File: src/rtl/regfile_write_scheduler_pkg.sv
// Shared register-file definitions: geometry, the queued write entry and an address-match helper.
package regfile_write_scheduler_pkg;

  localparam int unsigned REG_ADDR_W = 4;
  localparam int unsigned REG_DATA_W = 32;
  localparam int unsigned NUM_REGS   = 16;

  typedef struct packed {
    logic [REG_ADDR_W-1:0] addr;
    logic [REG_DATA_W-1:0] data;
  } wr_entry_t;

  function automatic logic addr_hit(input logic [REG_ADDR_W-1:0] addr,
                                    input logic [REG_ADDR_W-1:0] chk_a,
                                    input logic [REG_ADDR_W-1:0] chk_b);
    return (addr == chk_a) || (addr == chk_b);
  endfunction

endpackage

File: src/rtl/regfile_write_scheduler_if.sv
// Requester / register-file / hazard-check signal bundle of the write scheduler.
interface regfile_write_scheduler_if #(
  parameter int unsigned DATA_W = 32,
  parameter int unsigned ADDR_W = 4
);
  logic              rd_req_valid;
  logic [ADDR_W-1:0] rd_req_addr;
  logic [DATA_W-1:0] rd_req_data;
  logic              rd_req_ready;
  logic              rs_req_valid;
  logic [ADDR_W-1:0] rs_req_addr;
  logic [DATA_W-1:0] rs_req_data;
  logic              rs_req_ready;
  logic              rf_we;
  logic [ADDR_W-1:0] rf_waddr;
  logic [DATA_W-1:0] rf_wdata;
  logic [ADDR_W-1:0] chk_addr_a;
  logic [ADDR_W-1:0] chk_addr_b;
  logic              raw_stall;
  logic              busy;

  modport master (
    output rd_req_valid, rd_req_addr, rd_req_data,
    output rs_req_valid, rs_req_addr, rs_req_data,
    output chk_addr_a, chk_addr_b,
    input  rd_req_ready, rs_req_ready,
    input  rf_we, rf_waddr, rf_wdata,
    input  raw_stall, busy
  );

  modport slave (
    input  rd_req_valid, rd_req_addr, rd_req_data,
    input  rs_req_valid, rs_req_addr, rs_req_data,
    input  chk_addr_a, chk_addr_b,
    output rd_req_ready, rs_req_ready,
    output rf_we, rf_waddr, rf_wdata,
    output raw_stall, busy
  );
endinterface

File: src/rtl/regfile_write_scheduler_write_fifo.sv
// Two-push / one-pop circular buffer of pending register writes.
module write_fifo
  import regfile_write_scheduler_pkg::*;
#(
  parameter int unsigned QDEPTH = 4,
  localparam int unsigned PW = $clog2(QDEPTH),
  localparam int unsigned CW = PW + 1
) (
  input  logic                     clock,
  input  logic                     reset,
  input  logic                     push0,
  input  wr_entry_t                push0_entry,
  input  logic                     push1,
  input  wr_entry_t                push1_entry,
  input  logic                     pop,
  output wr_entry_t                head,
  output logic [CW-1:0]            count,
  output wr_entry_t [QDEPTH-1:0]   slots,
  output logic [QDEPTH-1:0]        occupied
);

  wr_entry_t [QDEPTH-1:0] mem;
  logic [PW-1:0]          wr_ptr;
  logic [PW-1:0]          rd_ptr;
  logic [CW-1:0]          cnt;
  logic [1:0]             npush;

  // push1 is only ever raised together with push0
  assign npush = {1'b0, push0} + {1'b0, push1};

  always_ff @(posedge clock) begin
    if (push0) mem[wr_ptr] <= push0_entry;
    if (push1) mem[wr_ptr + PW'(1)] <= push1_entry;
  end

  always_ff @(posedge clock) begin
    if (reset) begin
      wr_ptr <= '0;
      rd_ptr <= '0;
      cnt    <= '0;
    end else begin
      wr_ptr <= wr_ptr + PW'(npush);
      if (pop) rd_ptr <= rd_ptr + PW'(1);
      cnt <= cnt + CW'(npush) - CW'(pop);
    end
  end

  // A slot is live when its distance from the head is below the fill level
  always_comb begin
    occupied = '0;
    for (int unsigned i = 0; i < QDEPTH; i++)
      occupied[i] = ({1'b0, PW'(PW'(i) - rd_ptr)} < cnt);
  end

  assign head  = mem[rd_ptr];
  assign count = cnt;
  assign slots = mem;

endmodule

File: src/rtl/regfile_write_scheduler.sv
// Arbitrates Rd writeback and Rs1 update writes onto the single register-file write port.
module regfile_write_scheduler
  import regfile_write_scheduler_pkg::*;
#(
  parameter int unsigned DATA_W = REG_DATA_W,
  parameter int unsigned ADDR_W = $clog2(NUM_REGS),
  parameter int unsigned QDEPTH = 4
) (
  input logic                       clock,
  input logic                       reset,
  regfile_write_scheduler_if.slave  bus
);

  localparam int unsigned CW = $clog2(QDEPTH) + 1;

  logic [CW-1:0]          count;
  wr_entry_t              head;
  wr_entry_t [QDEPTH-1:0] slots;
  logic [QDEPTH-1:0]      occupied;
  logic                   rd_fire;
  logic                   rs_fire;
  wr_entry_t              rd_entry;
  wr_entry_t              rs_entry;
  logic                   push0;
  logic                   push1;
  wr_entry_t              push0_entry;
  logic                   we;
  logic                   stall;
  logic [ADDR_W-1:0]      head_addr;
  logic [DATA_W-1:0]      head_data;

  // Readies look only at the registered fill level; Rs1 needs a spare slot so Rd can fire alongside
  assign bus.rd_req_ready = (count <= CW'(QDEPTH - 1));
  assign bus.rs_req_ready = (count <= CW'(QDEPTH - 2));

  assign rd_fire  = bus.rd_req_valid & bus.rd_req_ready;
  assign rs_fire  = bus.rs_req_valid & bus.rs_req_ready;
  assign rd_entry = '{addr: bus.rd_req_addr, data: bus.rd_req_data};
  assign rs_entry = '{addr: bus.rs_req_addr, data: bus.rs_req_data};

  // Rd always takes the first slot so its write precedes a same-cycle Rs1 write
  assign push0       = rd_fire | rs_fire;
  assign push1       = rd_fire & rs_fire;
  assign push0_entry = rd_fire ? rd_entry : rs_entry;

  assign we = ~reset & (count != '0);

  write_fifo #(.QDEPTH(QDEPTH)) u_fifo (
    .clock       (clock),
    .reset       (reset),
    .push0       (push0),
    .push0_entry (push0_entry),
    .push1       (push1),
    .push1_entry (rs_entry),
    .pop         (we),
    .head        (head),
    .count       (count),
    .slots       (slots),
    .occupied    (occupied)
  );

  assign head_addr    = head.addr;
  assign head_data    = head.data;
  assign bus.rf_we    = we;
  assign bus.rf_waddr = head_addr;
  assign bus.rf_wdata = head_data;
  assign bus.busy     = (count != '0);

  always_comb begin
    stall = 1'b0;
    for (int unsigned i = 0; i < QDEPTH; i++)
      if (occupied[i] && addr_hit(slots[i].addr, bus.chk_addr_a, bus.chk_addr_b))
        stall = 1'b1;
    if (rd_fire && addr_hit(bus.rd_req_addr, bus.chk_addr_a, bus.chk_addr_b))
      stall = 1'b1;
    if (rs_fire && addr_hit(bus.rs_req_addr, bus.chk_addr_a, bus.chk_addr_b))
      stall = 1'b1;
  end

  assign bus.raw_stall = stall & ~reset;

endmodule

File: src/flat_wrapper.sv
// flat-port wrapper written by rule: the top's interface ports become plain ports
module regfile_write_scheduler_flat import regfile_write_scheduler_pkg::*;
#(
  parameter int unsigned DATA_W = REG_DATA_W,
  parameter int unsigned ADDR_W = $clog2(NUM_REGS),
  parameter int unsigned QDEPTH = 4
)
  (clock, reset, bus_rd_req_valid, bus_rd_req_addr, bus_rd_req_data, bus_rs_req_valid, bus_rs_req_addr, bus_rs_req_data, bus_chk_addr_a, bus_chk_addr_b, bus_rd_req_ready, bus_rs_req_ready, bus_rf_we, bus_rf_waddr, bus_rf_wdata, bus_raw_stall, bus_busy);
  regfile_write_scheduler_if #(.DATA_W(DATA_W), .ADDR_W(ADDR_W)) bus_i ();
  input logic clock;
  input logic reset;
  input wire logic [$bits(bus_i.rd_req_valid)-1:0] bus_rd_req_valid;
  input wire logic [$bits(bus_i.rd_req_addr)-1:0] bus_rd_req_addr;
  input wire logic [$bits(bus_i.rd_req_data)-1:0] bus_rd_req_data;
  input wire logic [$bits(bus_i.rs_req_valid)-1:0] bus_rs_req_valid;
  input wire logic [$bits(bus_i.rs_req_addr)-1:0] bus_rs_req_addr;
  input wire logic [$bits(bus_i.rs_req_data)-1:0] bus_rs_req_data;
  input wire logic [$bits(bus_i.chk_addr_a)-1:0] bus_chk_addr_a;
  input wire logic [$bits(bus_i.chk_addr_b)-1:0] bus_chk_addr_b;
  output wire logic [$bits(bus_i.rd_req_ready)-1:0] bus_rd_req_ready;
  output wire logic [$bits(bus_i.rs_req_ready)-1:0] bus_rs_req_ready;
  output wire logic [$bits(bus_i.rf_we)-1:0] bus_rf_we;
  output wire logic [$bits(bus_i.rf_waddr)-1:0] bus_rf_waddr;
  output wire logic [$bits(bus_i.rf_wdata)-1:0] bus_rf_wdata;
  output wire logic [$bits(bus_i.raw_stall)-1:0] bus_raw_stall;
  output wire logic [$bits(bus_i.busy)-1:0] bus_busy;
  assign bus_i.rd_req_valid = bus_rd_req_valid;
  assign bus_i.rd_req_addr = bus_rd_req_addr;
  assign bus_i.rd_req_data = bus_rd_req_data;
  assign bus_i.rs_req_valid = bus_rs_req_valid;
  assign bus_i.rs_req_addr = bus_rs_req_addr;
  assign bus_i.rs_req_data = bus_rs_req_data;
  assign bus_i.chk_addr_a = bus_chk_addr_a;
  assign bus_i.chk_addr_b = bus_chk_addr_b;
  assign bus_rd_req_ready = bus_i.rd_req_ready;
  assign bus_rs_req_ready = bus_i.rs_req_ready;
  assign bus_rf_we = bus_i.rf_we;
  assign bus_rf_waddr = bus_i.rf_waddr;
  assign bus_rf_wdata = bus_i.rf_wdata;
  assign bus_raw_stall = bus_i.raw_stall;
  assign bus_busy = bus_i.busy;
  regfile_write_scheduler #(.DATA_W(DATA_W), .ADDR_W(ADDR_W), .QDEPTH(QDEPTH)) u_core (.clock(clock), .reset(reset), .bus(bus_i));
endmodule
File: config.mk
export PLATFORM = ihp-sg13g2
export DESIGN_NAME = regfile_write_scheduler_flat
export DESIGN_NICKNAME = d
export VERILOG_FILES = /design/src/rtl/regfile_write_scheduler_pkg.sv /design/src/rtl/regfile_write_scheduler_if.sv /design/src/rtl/regfile_write_scheduler_write_fifo.sv /design/src/rtl/regfile_write_scheduler.sv /design/src/flat_wrapper.sv
export SDC_FILE = /design/constraint.sdc
export NUM_CORES = 1
export LEC_CHECK = 0
export BUFFER_PORTS_ARGS = -buffer_cell sg13g2_buf_2
export CAP_MARGIN = 15
export CORE_UTILIZATION = 63
export DETAILED_ROUTE_END_ITERATION = 7
export PLACE_DENSITY = 0.91
export SLEW_MARGIN = 30
export SYNTH_ARGS = -nofsm -noshare
export SYNTH_HDL_FRONTEND = slang
export SYNTH_SLANG_ARGS = --single-unit
export TNS_END_PERCENT = 100
File: constraint.sdc
create_clock -name clock -period 2.05 [get_ports clock]
set_clock_uncertainty 0.2 [all_clocks]
set_input_delay 0.3075 -clock clock [delete_from_list [all_inputs] [get_ports clock]]
set_output_delay 0.3075 -clock clock [all_outputs]
set_load 0.02 [all_outputs]
==> results.sh, run 1 <==
export IMPL_grt_ovfl_total=0
export IMPL_relSlewSlack=0.875
export IMPL_seq_power_share=0.488
export IMPL_synth_most_common_cell="dfrbpq_1"
export IMPL_swShare=0.260
export IMPL_place_congestion=0.530
export IMPL_synth_top_area_share=0.450
export IMPL_ff2ff_setup_slack_ps=60
export IMPL_grt_max_degree=17
export IMPL_synthTopCellsByArea="dfrbpq_1 45%, a22oi_1 9.7%, mux4_1 8.3%"
export IMPL_cts_buffer_depth=3
export IMPL_drv_fanout=1
export IMPL_ctsHtreeMaxLevel=5
export IMPL_crit_path_max_fanout=8
export IMPL_wl_metal2_um=22000
export IMPL_period_needed_ps=1990
export IMPL_finalNonFillerCells=1376
export IMPL_place_area_sq_mm=0.0183
export IMPL_crit_type="flop to flop"
export IMPL_grt_pass1_wl_um=70100
export IMPL_outcome="complete, but fails checks"
export IMPL_ioPinCount=125
export IMPL_crit_path_start_kind="flop"
export IMPL_fmax_mhz=503
export IMPL_tapCellCount=0
export IMPL_drtAntennaViolNets=0
export IMPL_dieArea_sq_mm=0.0387
export IMPL_synth_area_per_cell_sq_um=17.3
export IMPL_rows=42
export IMPL_routedWlPerCell_um=34.0
export IMPL_drtPass1Iterations=5
export IMPL_yosys_area_share_simple=0.0936
export IMPL_clk_latency_ps=370
export IMPL_synth_common_cells="151 x dfrbpq_1, 147 x a22oi_1, 116 x o21ai_1"
export IMPL_synth_cell_types=33
export IMPL_postSynthCellCount=952
export IMPL_power_share_clock=0.275
export IMPL_num_antenna_cells=0
export IMPL_dp_hpwl_um=29800
export IMPL_synth_xor_area_share=0.0459
export IMPL_path_clk_slew_ps=30
export IMPL_report_final_setup_viol=0
export IMPL_ys_warn_count=1
export IMPL_drive_gt1_frac=0.162
export IMPL_finalWirelength_um=46800
export IMPL_r2r_end="u_core.u_fifo.slots[43]$_DFF_P_"
export IMPL_ys_seq_elements=151
export IMPL_cts_tree="built"
export IMPL_grt_usage=0.158
export IMPL_die_w_um=197
export IMPL_r2r_start="u_core.u_fifo.wr_ptr[0]$_SDFF_PP0_"
export IMPL_violations="fanout limit"
export IMPL_power_switching_mw=3.23
export IMPL_tightest_slew_ps=314
export IMPL_ys_seq_area_frac=0.450
export IMPL_nets=1453
export IMPL_remaining_drc_errors=0
export IMPL_startpoint="u_core.u_fifo.wr_ptr[0]$_SDFF_PP0_"
export IMPL_numCtsBuffers=49
export IMPL_vias=9674
export IMPL_powerDensity_mw_per_mm2=586
export IMPL_die_h_um=197
export IMPL_endpoint_kind="flop"
export IMPL_dpl_cell_count=1239
export IMPL_final_period_utilization=0.970
export IMPL_p_leak_nw=477
export IMPL_hold_path_class="primary input to flop"
export IMPL_cts_root_buffer="buf_8"
export IMPL_clock_sinks=151
export IMPL_synth_mux_area_frac=0.0845
export IMPL_comb_power_share=0.237
export IMPL_antenna_found_initial=0
export IMPL_rr_worst_depth=8
export IMPL_p_int_mw=9.22
export IMPL_peakVddDrop_mv=8.17
export IMPL_final_area_sq_mm=0.0213
export IMPL_cap_viol_max_count=0
export IMPL_cp_arrival_ps=2020
export IMPL_core_sq_mm=0.0256
export IMPL_synth_compound_area_frac=0.210
export IMPL_grt_pass1_vias=9392
export IMPL_drt_iter0_drc=1278
export IMPL_areaGrowthSynthToFinish_pct=29.1
export IMPL_ys_dominant_reg_cell="dfrbpq_1"
export IMPL_worst_ep_required_time_ps=2080
export IMPL_wl_metal3_um=17900
export IMPL_final_max_slew_viol_count=0
export IMPL_wl_metal4_um=6670
export IMPL_crit_end="u_core.u_fifo.slots[43]$_DFF_P_"
export IMPL_portBuffers=124
export IMPL_start_util=0.643
export IMPL_synth_comb_area_leader="compound AO/OA/AOI/OAI gates"
export IMPL_hold_viol_final=0
export IMPL_syn_area_sq_mm=0.0165
export IMPL_yosysTopAreaCell="dfrbpq_1"
export IMPL_post_drt_via_cell_ratio=7.03
-- power groups by stage --
stage          logic [mW]  clock network (mW)  registers, mW
2_1_floorplan        2.00                   0           5.81
3_3_place_gp         2.52                   0           6.01
3_5_place_dp         2.61                   0           6.05
4_1_cts              2.79                3.39           6.04
5_1_grt              3.17                3.54           6.14
6_report             2.95                3.43           6.08
-- state kept, by name (all words and copies together), names as in the netlist --
signal	flops
u_core.u_fifo.slots	144
u_core.u_fifo.count	3
u_core.u_fifo.rd_ptr	2
u_core.u_fifo.wr_ptr	2
-- per-stage QoR --
step                hold slack, ps  setup TNS (ps)  power, mW  utilization  setup slack (ps)
CTS                           4.89               0       12.2        0.826              17.0
finish                        20.9               0       12.5        0.830              61.1
floorplan                     76.2               0       7.81            -               522
global placement              87.8               0       8.53        0.716               306
detailed placement            93.5               0       8.66        0.716               254
global route                  14.9           -6.60       12.9        0.830             -6.60
-- cells by family after synthesis --
logic type / after synthesis
AND/OR/NAND/NOR: 171
other: 1
buffers and inverters: 215
XOR/XNOR: 52
flip-flops: 151
AO/OA/AOI/OAI: 325
multiplexers: 37
-- placed cells by master, fill, tap and decap left out, drive strengths merged, types with 17 or more instances in the layout --
| master | instances |
|---|---|
| tiehi | 151 |
| nand2b | 105 |
| mux4 | 36 |
| o21ai | 116 |
| dlygate4sd3 | 76 |
| dfrbpq | 151 |
| a221oi | 36 |
| inv | 118 |
| buf | 294 |
| xnor2 | 49 |
| a22oi | 147 |
| nand2 | 17 |
-- critical path, cell delays in order, from the launching register on --
cell      delay [ps]
dfrbpq_1         230
buf_1            170
nand2b_1         260
nor2_1           190
buf_1            220
buf_1            250
nand2b_1         150
o21ai_1           80
a22oi_1          120
-- layout make-up --
class                           instances  area, sq um
Sequential cell                       151         7400
Multi-Input combinational cell        585         7180
Fill cell                             812         4350
Timing Repair Buffer                  322         3430
Clock buffer                           49         1500
Tie cell                              151         1100
Inverter                              109          595
Clock inverter                          9         49.0
-- how the worst min path moves through the flow --
stage / from / end / slack [ps] / cells past startpoint
finish: bus_rd_req_addr[2] / u_core.u_fifo.slots[34]$_DFF_P_ / 20 / 3
global placement: u_core.u_fifo.slots[17]$_DFF_P_ / u_core.u_fifo.slots[17]$_DFF_P_ / 90 / 2
detailed placement: u_core.u_fifo.slots[26]$_DFF_P_ / u_core.u_fifo.slots[26]$_DFF_P_ / 90 / 2
floorplan: u_core.u_fifo.slots[10]$_DFF_P_ / u_core.u_fifo.slots[10]$_DFF_P_ / 80 / 2
CTS: bus_rd_req_addr[2] / u_core.u_fifo.slots[34]$_DFF_P_ / 5 / 3
global route: bus_rd_req_addr[2] / u_core.u_fifo.slots[34]$_DFF_P_ / 10 / 3
-- timing repair --
action,in CTS,in global routing
gates resized for setup,0,24
endpoints found under the setup margin,0,15
endpoints found under the hold margin,138,0
setup buffers,0,2
hold buffers,77,0
-- layer usage --
layer / up-vias / GRT usage / part of all wire
Metal1: 4238 / - / -
Metal2: 4451 / 0.413 / 0.47
Metal3: 944 / 0.212 / 0.38
Metal4: 41 / 0.0360 / 0.14
Metal5: - / 0 / 0.0055
(Power assumes the default switching activity.)
==> inputs of run 2 (changes only) <==
==> constraint.sdc (replaced) <==
create_clock -name clock -period 2.05 [get_ports clock]
set_clock_uncertainty 0.2 [all_clocks]
set_input_delay 0.1025 -clock clock [delete_from_list [all_inputs] [get_ports clock]]
set_output_delay 0.1025 -clock clock [all_outputs]
set_load 0.02 [all_outputs]
==> results.sh, run 2 (same netlist as run 1, synthesis figures left out) <==
export IMPL_ioPinCount=125
export IMPL_drv_fanout=1
export IMPL_cts_tree="built"
export IMPL_r2r_start="u_core.u_fifo.count[2]$_SDFF_PP0_"
export IMPL_hold_path_class="flop to flop"
export IMPL_grt_pass1_vias=9688
export IMPL_seq_power_share=0.476
export IMPL_post_drt_via_cell_ratio=7.51
export IMPL_numCtsBuffers=49
export IMPL_wl_metal2_um=23800
export IMPL_tightest_slew_ps=426
export IMPL_relSlewSlack=0.830
export IMPL_die_w_um=197
export IMPL_num_antenna_cells=0
export IMPL_wl_metal4_um=10300
export IMPL_antenna_found_initial=0
export IMPL_die_h_um=197
export IMPL_power_switching_mw=3.59
export IMPL_power_share_clock=0.269
export IMPL_clock_sinks=151
export IMPL_violations="fanout limit, setup timing"
export IMPL_crit_end="u_core.u_fifo.slots[126]$_DFF_P_"
export IMPL_fin_util=0.843
export IMPL_finalNonFillerCells=1403
export IMPL_clk_latency_ps=380
export IMPL_routedWlPerCell_um=39.2
export IMPL_hold_viol_final=0
export IMPL_dpl_cell_count=1239
export IMPL_finalPower_mw=13.0
export IMPL_p_int_mw=9.37
export IMPL_powerDensity_mw_per_mm2=601
export IMPL_final_max_slew_viol_count=0
export IMPL_r2r_end="u_core.u_fifo.slots[126]$_DFF_P_"
export IMPL_cts_root_buffer="buf_8"
export IMPL_dp_hpwl_um=29400
export IMPL_grt_pass1_wl_um=75700
export IMPL_finalWirelength_um=55000
export IMPL_cp_arrival_ps=2120
export IMPL_wl_metal3_um=20500
export IMPL_largest_reg_flops=144
export IMPL_endpoint_kind="flop"
export IMPL_drive_gt1_frac=0.160
export IMPL_report_final_setup_viol=4
export IMPL_comb_power_share=0.255
export IMPL_crit_path_max_fanout=8
export IMPL_remaining_drc_errors=0
export IMPL_drt_iter0_drc=1464
export IMPL_rsz0062_at_grt="yes"
export IMPL_startpoint="u_core.u_fifo.count[2]$_SDFF_PP0_"
export IMPL_fmax_mhz=483
export IMPL_cap_viol_max_count=0
export IMPL_tapCellCount=0
export IMPL_portBuffers=124
export IMPL_swShare=0.277
export IMPL_peakVddDrop_mv=10.1
export IMPL_vias=10500
export IMPL_rows=42
export IMPL_rr_worst_depth=8
export IMPL_place_congestion=0.528
export IMPL_core_sq_mm=0.0256
export IMPL_final_cell_mix="151 x dfrbpq_1, 151 x tiehi, 147 x a22oi_1, 147 x buf_2, 118 x inv_1"
export IMPL_crit_path_start_kind="flop"
export IMPL_grt_usage=0.172
export IMPL_p_leak_nw=472
export IMPL_ctsHtreeMaxLevel=5
export IMPL_final_period_utilization=1.01
export IMPL_period_needed_ps=2070
export IMPL_drtAntennaViolNets=0
export IMPL_ff2ff_setup_slack_ps=-20
export IMPL_grt_max_degree=17
export IMPL_nets=1480
export IMPL_totalNegativeSetupSlack_ps=-41.7
export IMPL_cts_buffer_depth=3
export IMPL_worst_ep_required_time_ps=2100
export IMPL_areaGrowthSynthToFinish_pct=31.1
export IMPL_drtPass1Iterations=5
export IMPL_dieArea_sq_mm=0.0387
export IMPL_path_clk_slew_ps=30
export IMPL_outcome="complete, but fails checks"
export IMPL_holdPathStages=2
export IMPL_grt_ovfl_total=0
export IMPL_start_util=0.643
export IMPL_setup_slack_ps=-18.9
export IMPL_crit_type="flop to flop"
==> run 2: power by group through the flow <==
stage	clock (mW)	combinational, mW	sequential (mW)
4_1_cts	3.37	2.94	6.05
3_3_place_gp	0	2.49	6.02
2_1_floorplan	0	2.00	5.81
5_1_grt	3.58	3.49	6.21
6_report	3.49	3.31	6.16
3_5_place_dp	0	2.59	6.06
==> run 2: critical path: stages (launching register included) <==
cell and delay (ps):
dfrbpq_1 250, a21oi_2 170, and2_2 180, buf_2 130, nand3_1 180, buf_4 150, buf_2 140, a22oi_1 140
dlygate4sd3_1 410
==> run 2: worst min-delay path by stage <==
| stage | from | to | slack, ps |
|---|---|---|---|
| after global routing | bus_rs_req_data[31] | u_core.u_fifo.slots[67]$_DFF_P_ | 100 |
| final | u_core.u_fifo.slots[24]$_DFF_P_ | u_core.u_fifo.slots[24]$_DFF_P_ | 100 |
| after global placement | u_core.u_fifo.slots[17]$_DFF_P_ | u_core.u_fifo.slots[17]$_DFF_P_ | 90 |
| after floorplan | bus_rs_req_data[0] | u_core.u_fifo.slots[108]$_DFF_P_ | 20 |
| after detailed placement | u_core.u_fifo.slots[25]$_DFF_P_ | u_core.u_fifo.slots[25]$_DFF_P_ | 90 |
| after CTS | bus_rd_req_data[13] | u_core.u_fifo.slots[13]$_DFF_P_ | 100 |
==> run 2: timing repair <==
item | 4_1_cts | 5_1_grt
endpoints found under the hold margin | 151 | 0
resized for setup | 0 | 23
hold buffers | 95 | 0
setup buffers | 0 | 11
setup endpoints to repair | 0 | 21
==> run 2: through the flow <==
stage               worst slack [ps]  cell area [sq um]  hold WS, ps
finish                         -18.9              21600          103
detailed placement               311              18300         93.9
global route                    -104              21600         97.6
floorplan                        638              17600         23.1
CTS                             12.8              21400          101
global placement                 330              18300         89.2
==> run 2: final cells by class <==
cell class              count  area [sq um]
clock inverters             9          49.0
inverters                 109           593
fillers                   757          4030
repair buffers            349          3760
multi-input cells         585          7180
clock buffers              49          1500
tie cells                 151          1100
flip-flops and latches    151          7400
==> run 2: routing by layer <==
metal,share of wire,track usage,up-vias
Metal5,0.0073,0,-
Metal4,0.19,0.0431,67
Metal2,0.43,0.446,4926
Metal3,0.37,0.230,1258
Metal1,-,-,4285
==> inputs of run 3 (changes only) <==
--- a/config.mk
+++ b/config.mk
@@ -7,9 +7,10 @@
 export LEC_CHECK = 0
 export BUFFER_PORTS_ARGS = -buffer_cell sg13g2_buf_2
 export CAP_MARGIN = 15
-export CORE_UTILIZATION = 63
+export CORE_MARGIN = 17
+export CORE_UTILIZATION = 25
 export DETAILED_ROUTE_END_ITERATION = 7
-export PLACE_DENSITY = 0.91
+export PLACE_DENSITY = 0.44
 export SLEW_MARGIN = 30
 export SYNTH_ARGS = -nofsm -noshare
 export SYNTH_HDL_FRONTEND = slang
==> results.sh, run 3 (same netlist as run 1, synthesis figures left out) <==
export IMPL_path_clk_slew_ps=30
export IMPL_violations="fanout limit"
export IMPL_power_switching_mw=3.01
export IMPL_peakVddDrop_mv=9.36
export IMPL_cp_arrival_ps=2040
export IMPL_num_antenna_cells=0
export IMPL_seq_power_share=0.490
export IMPL_swShare=0.244
export IMPL_post_drt_via_cell_ratio=5.89
export IMPL_grt_usage=0.0689
export IMPL_tightest_slew_ps=474
export IMPL_remaining_drc_errors=0
export IMPL_finalPower_mw=12.3
export IMPL_largest_reg_flops=144
export IMPL_drt_iter0_drc=400
export IMPL_place_congestion=0.493
export IMPL_final_max_slew_viol_count=0
export IMPL_areaGrowthSynthToFinish_pct=30.8
export IMPL_antenna_found_initial=0
export IMPL_relSlewSlack=0.811
export IMPL_cts_buffer_depth=3
export IMPL_report_final_setup_viol=0
export IMPL_ctsHtreeMaxLevel=5
export IMPL_drive_gt1_frac=0.162
export IMPL_vias=8229
export IMPL_die_w_um=291
export IMPL_drtPass1Iterations=6
export IMPL_power_share_clock=0.276
export IMPL_outcome="complete, but fails checks"
export IMPL_p_leak_nw=2830
export IMPL_final_period_utilization=0.964
export IMPL_multi_input_area_sq_mm=0.00716
export IMPL_comb_power_share=0.234
export IMPL_nets=1474
export IMPL_cts_tree="built"
export IMPL_routedWlPerCell_um=32.2
export IMPL_cap_viol_max_count=0
export IMPL_clock_sinks=151
export IMPL_start_util=0.254
export IMPL_n_fill_cell=4302
export IMPL_grt_ovfl_total=0
export IMPL_setup_slack_ps=73.6
export IMPL_die_h_um=291
export IMPL_clk_latency_ps=380
export IMPL_dp_hpwl_um=35100
export IMPL_period_needed_ps=1980
export IMPL_core_sq_mm=0.0649
export IMPL_fmax_mhz=506
export IMPL_drv_fanout=1
export IMPL_rows=67
export IMPL_final_cell_mix="155 x buf_2, 151 x dfrbpq_1, 151 x tiehi"
export IMPL_numCtsBuffers=49
export IMPL_grt_max_degree=17
export IMPL_dieArea_sq_mm=0.0845
export IMPL_powerDensity_mw_per_mm2=572
export IMPL_portBuffers=124
export IMPL_post_place_ws_ps=248
export IMPL_drtAntennaViolNets=0
export IMPL_hold_path_class="flop to flop"
export IMPL_p_int_mw=9.31
export IMPL_final_common_cell="buf_2"
export IMPL_endpoint_kind="flop"
export IMPL_worst_ep_required_time_ps=2110
export IMPL_hold_viol_final=0
export IMPL_tapCellCount=0
export IMPL_seqCellArea_sq_mm=0.00740
export IMPL_finalWirelength_um=45000
export IMPL_crit_path_start_kind="flop"
export IMPL_grt_pass1_vias=8590
export IMPL_grt_pass1_wl_um=65800
export IMPL_crit_path_max_fanout=8
export IMPL_ioPinCount=125
export IMPL_crit_type="flop to flop"
export IMPL_cts_root_buffer="buf_8"
[run 3: cell count changes in the layout (fill, tap and decap cells not counted), sizes merged]
cell / change
dlygate4sd3: -1
buf: -5
[run 3: through the flow]
step,hold WS (ps),area [sq um],utilization,std cells,TNS (ps)
2_1_floorplan,23.1,17600,-,1102,0
3_3_place_gp,91.5,18400,0.283,1244,0
3_5_place_dp,90.9,18400,0.283,1244,0
4_1_cts,74.4,21500,0.331,1396,0
5_1_grt,105,21500,0.332,1397,-10.6
6_report,97.2,21500,0.332,1397,0
[run 3: layout make-up]
cell class,count,area share
timing repair buffer,343,0.173
clock inverter,9,0.00228
multi-input combinational,585,0.333
inverter,109,0.0276
tie,151,0.0509
clock buffer,49,0.0699
sequential,151,0.344
[run 3: per-layer routing]
metal	wire [um]	track usage	vias up
Metal1	-	-	4289
Metal2	23600	0.165	3797
Metal3	20500	0.115	143
Metal4	932	0.00106	0
Metal5	0	0	-
[run 3: power groups by stage]
stage	Sequential [mW]	Clock [mW]	Combinational, mW
final	6.04	3.40	2.88
after floorplan	5.81	0	2.00
after global routing	6.14	3.58	3.17
after CTS	6.06	3.45	2.90
after global placement	6.10	0	2.67
after detailed placement	6.09	0	2.69
[run 3: path summary, 6_finish.rpt]
| path | start | slack [ps] | cells past startpoint | to |
|---|---|---|---|---|
| setup / recovery | u_core.u_fifo.wr_ptr[0]$_SDFF_PP0_ | 70 | 8 | u_core.u_fifo.slots[70]$_DFF_P_ |
| hold / removal | u_core.u_fifo.slots[4]$_DFF_P_ | 100 | 2 | u_core.u_fifo.slots[4]$_DFF_P_ |
| setup reg to reg | u_core.u_fifo.wr_ptr[0]$_SDFF_PP0_ | 70 | 8 | u_core.u_fifo.slots[70]$_DFF_P_ |
| hold reg to reg | u_core.u_fifo.slots[4]$_DFF_P_ | 100 | 2 | u_core.u_fifo.slots[4]$_DFF_P_ |
[run 3: timing repair]
item	4_1_cts	5_1_grt
setup buffers	0	1
endpoints found under the hold margin	151	0
hold buffers	94	0
gates resized for setup	0	15
setup endpoints to repair	0	16
[run 3: worst max-delay path, cell delays in order, from the launching register on]
cell	delay, ps
dfrbpq_1	210
buf_1	130
nor2_1	210
and3_2	230
a21o_2	150
buf_8	120
buf_1	120
a21o_1	130
dlygate4sd3_1	360
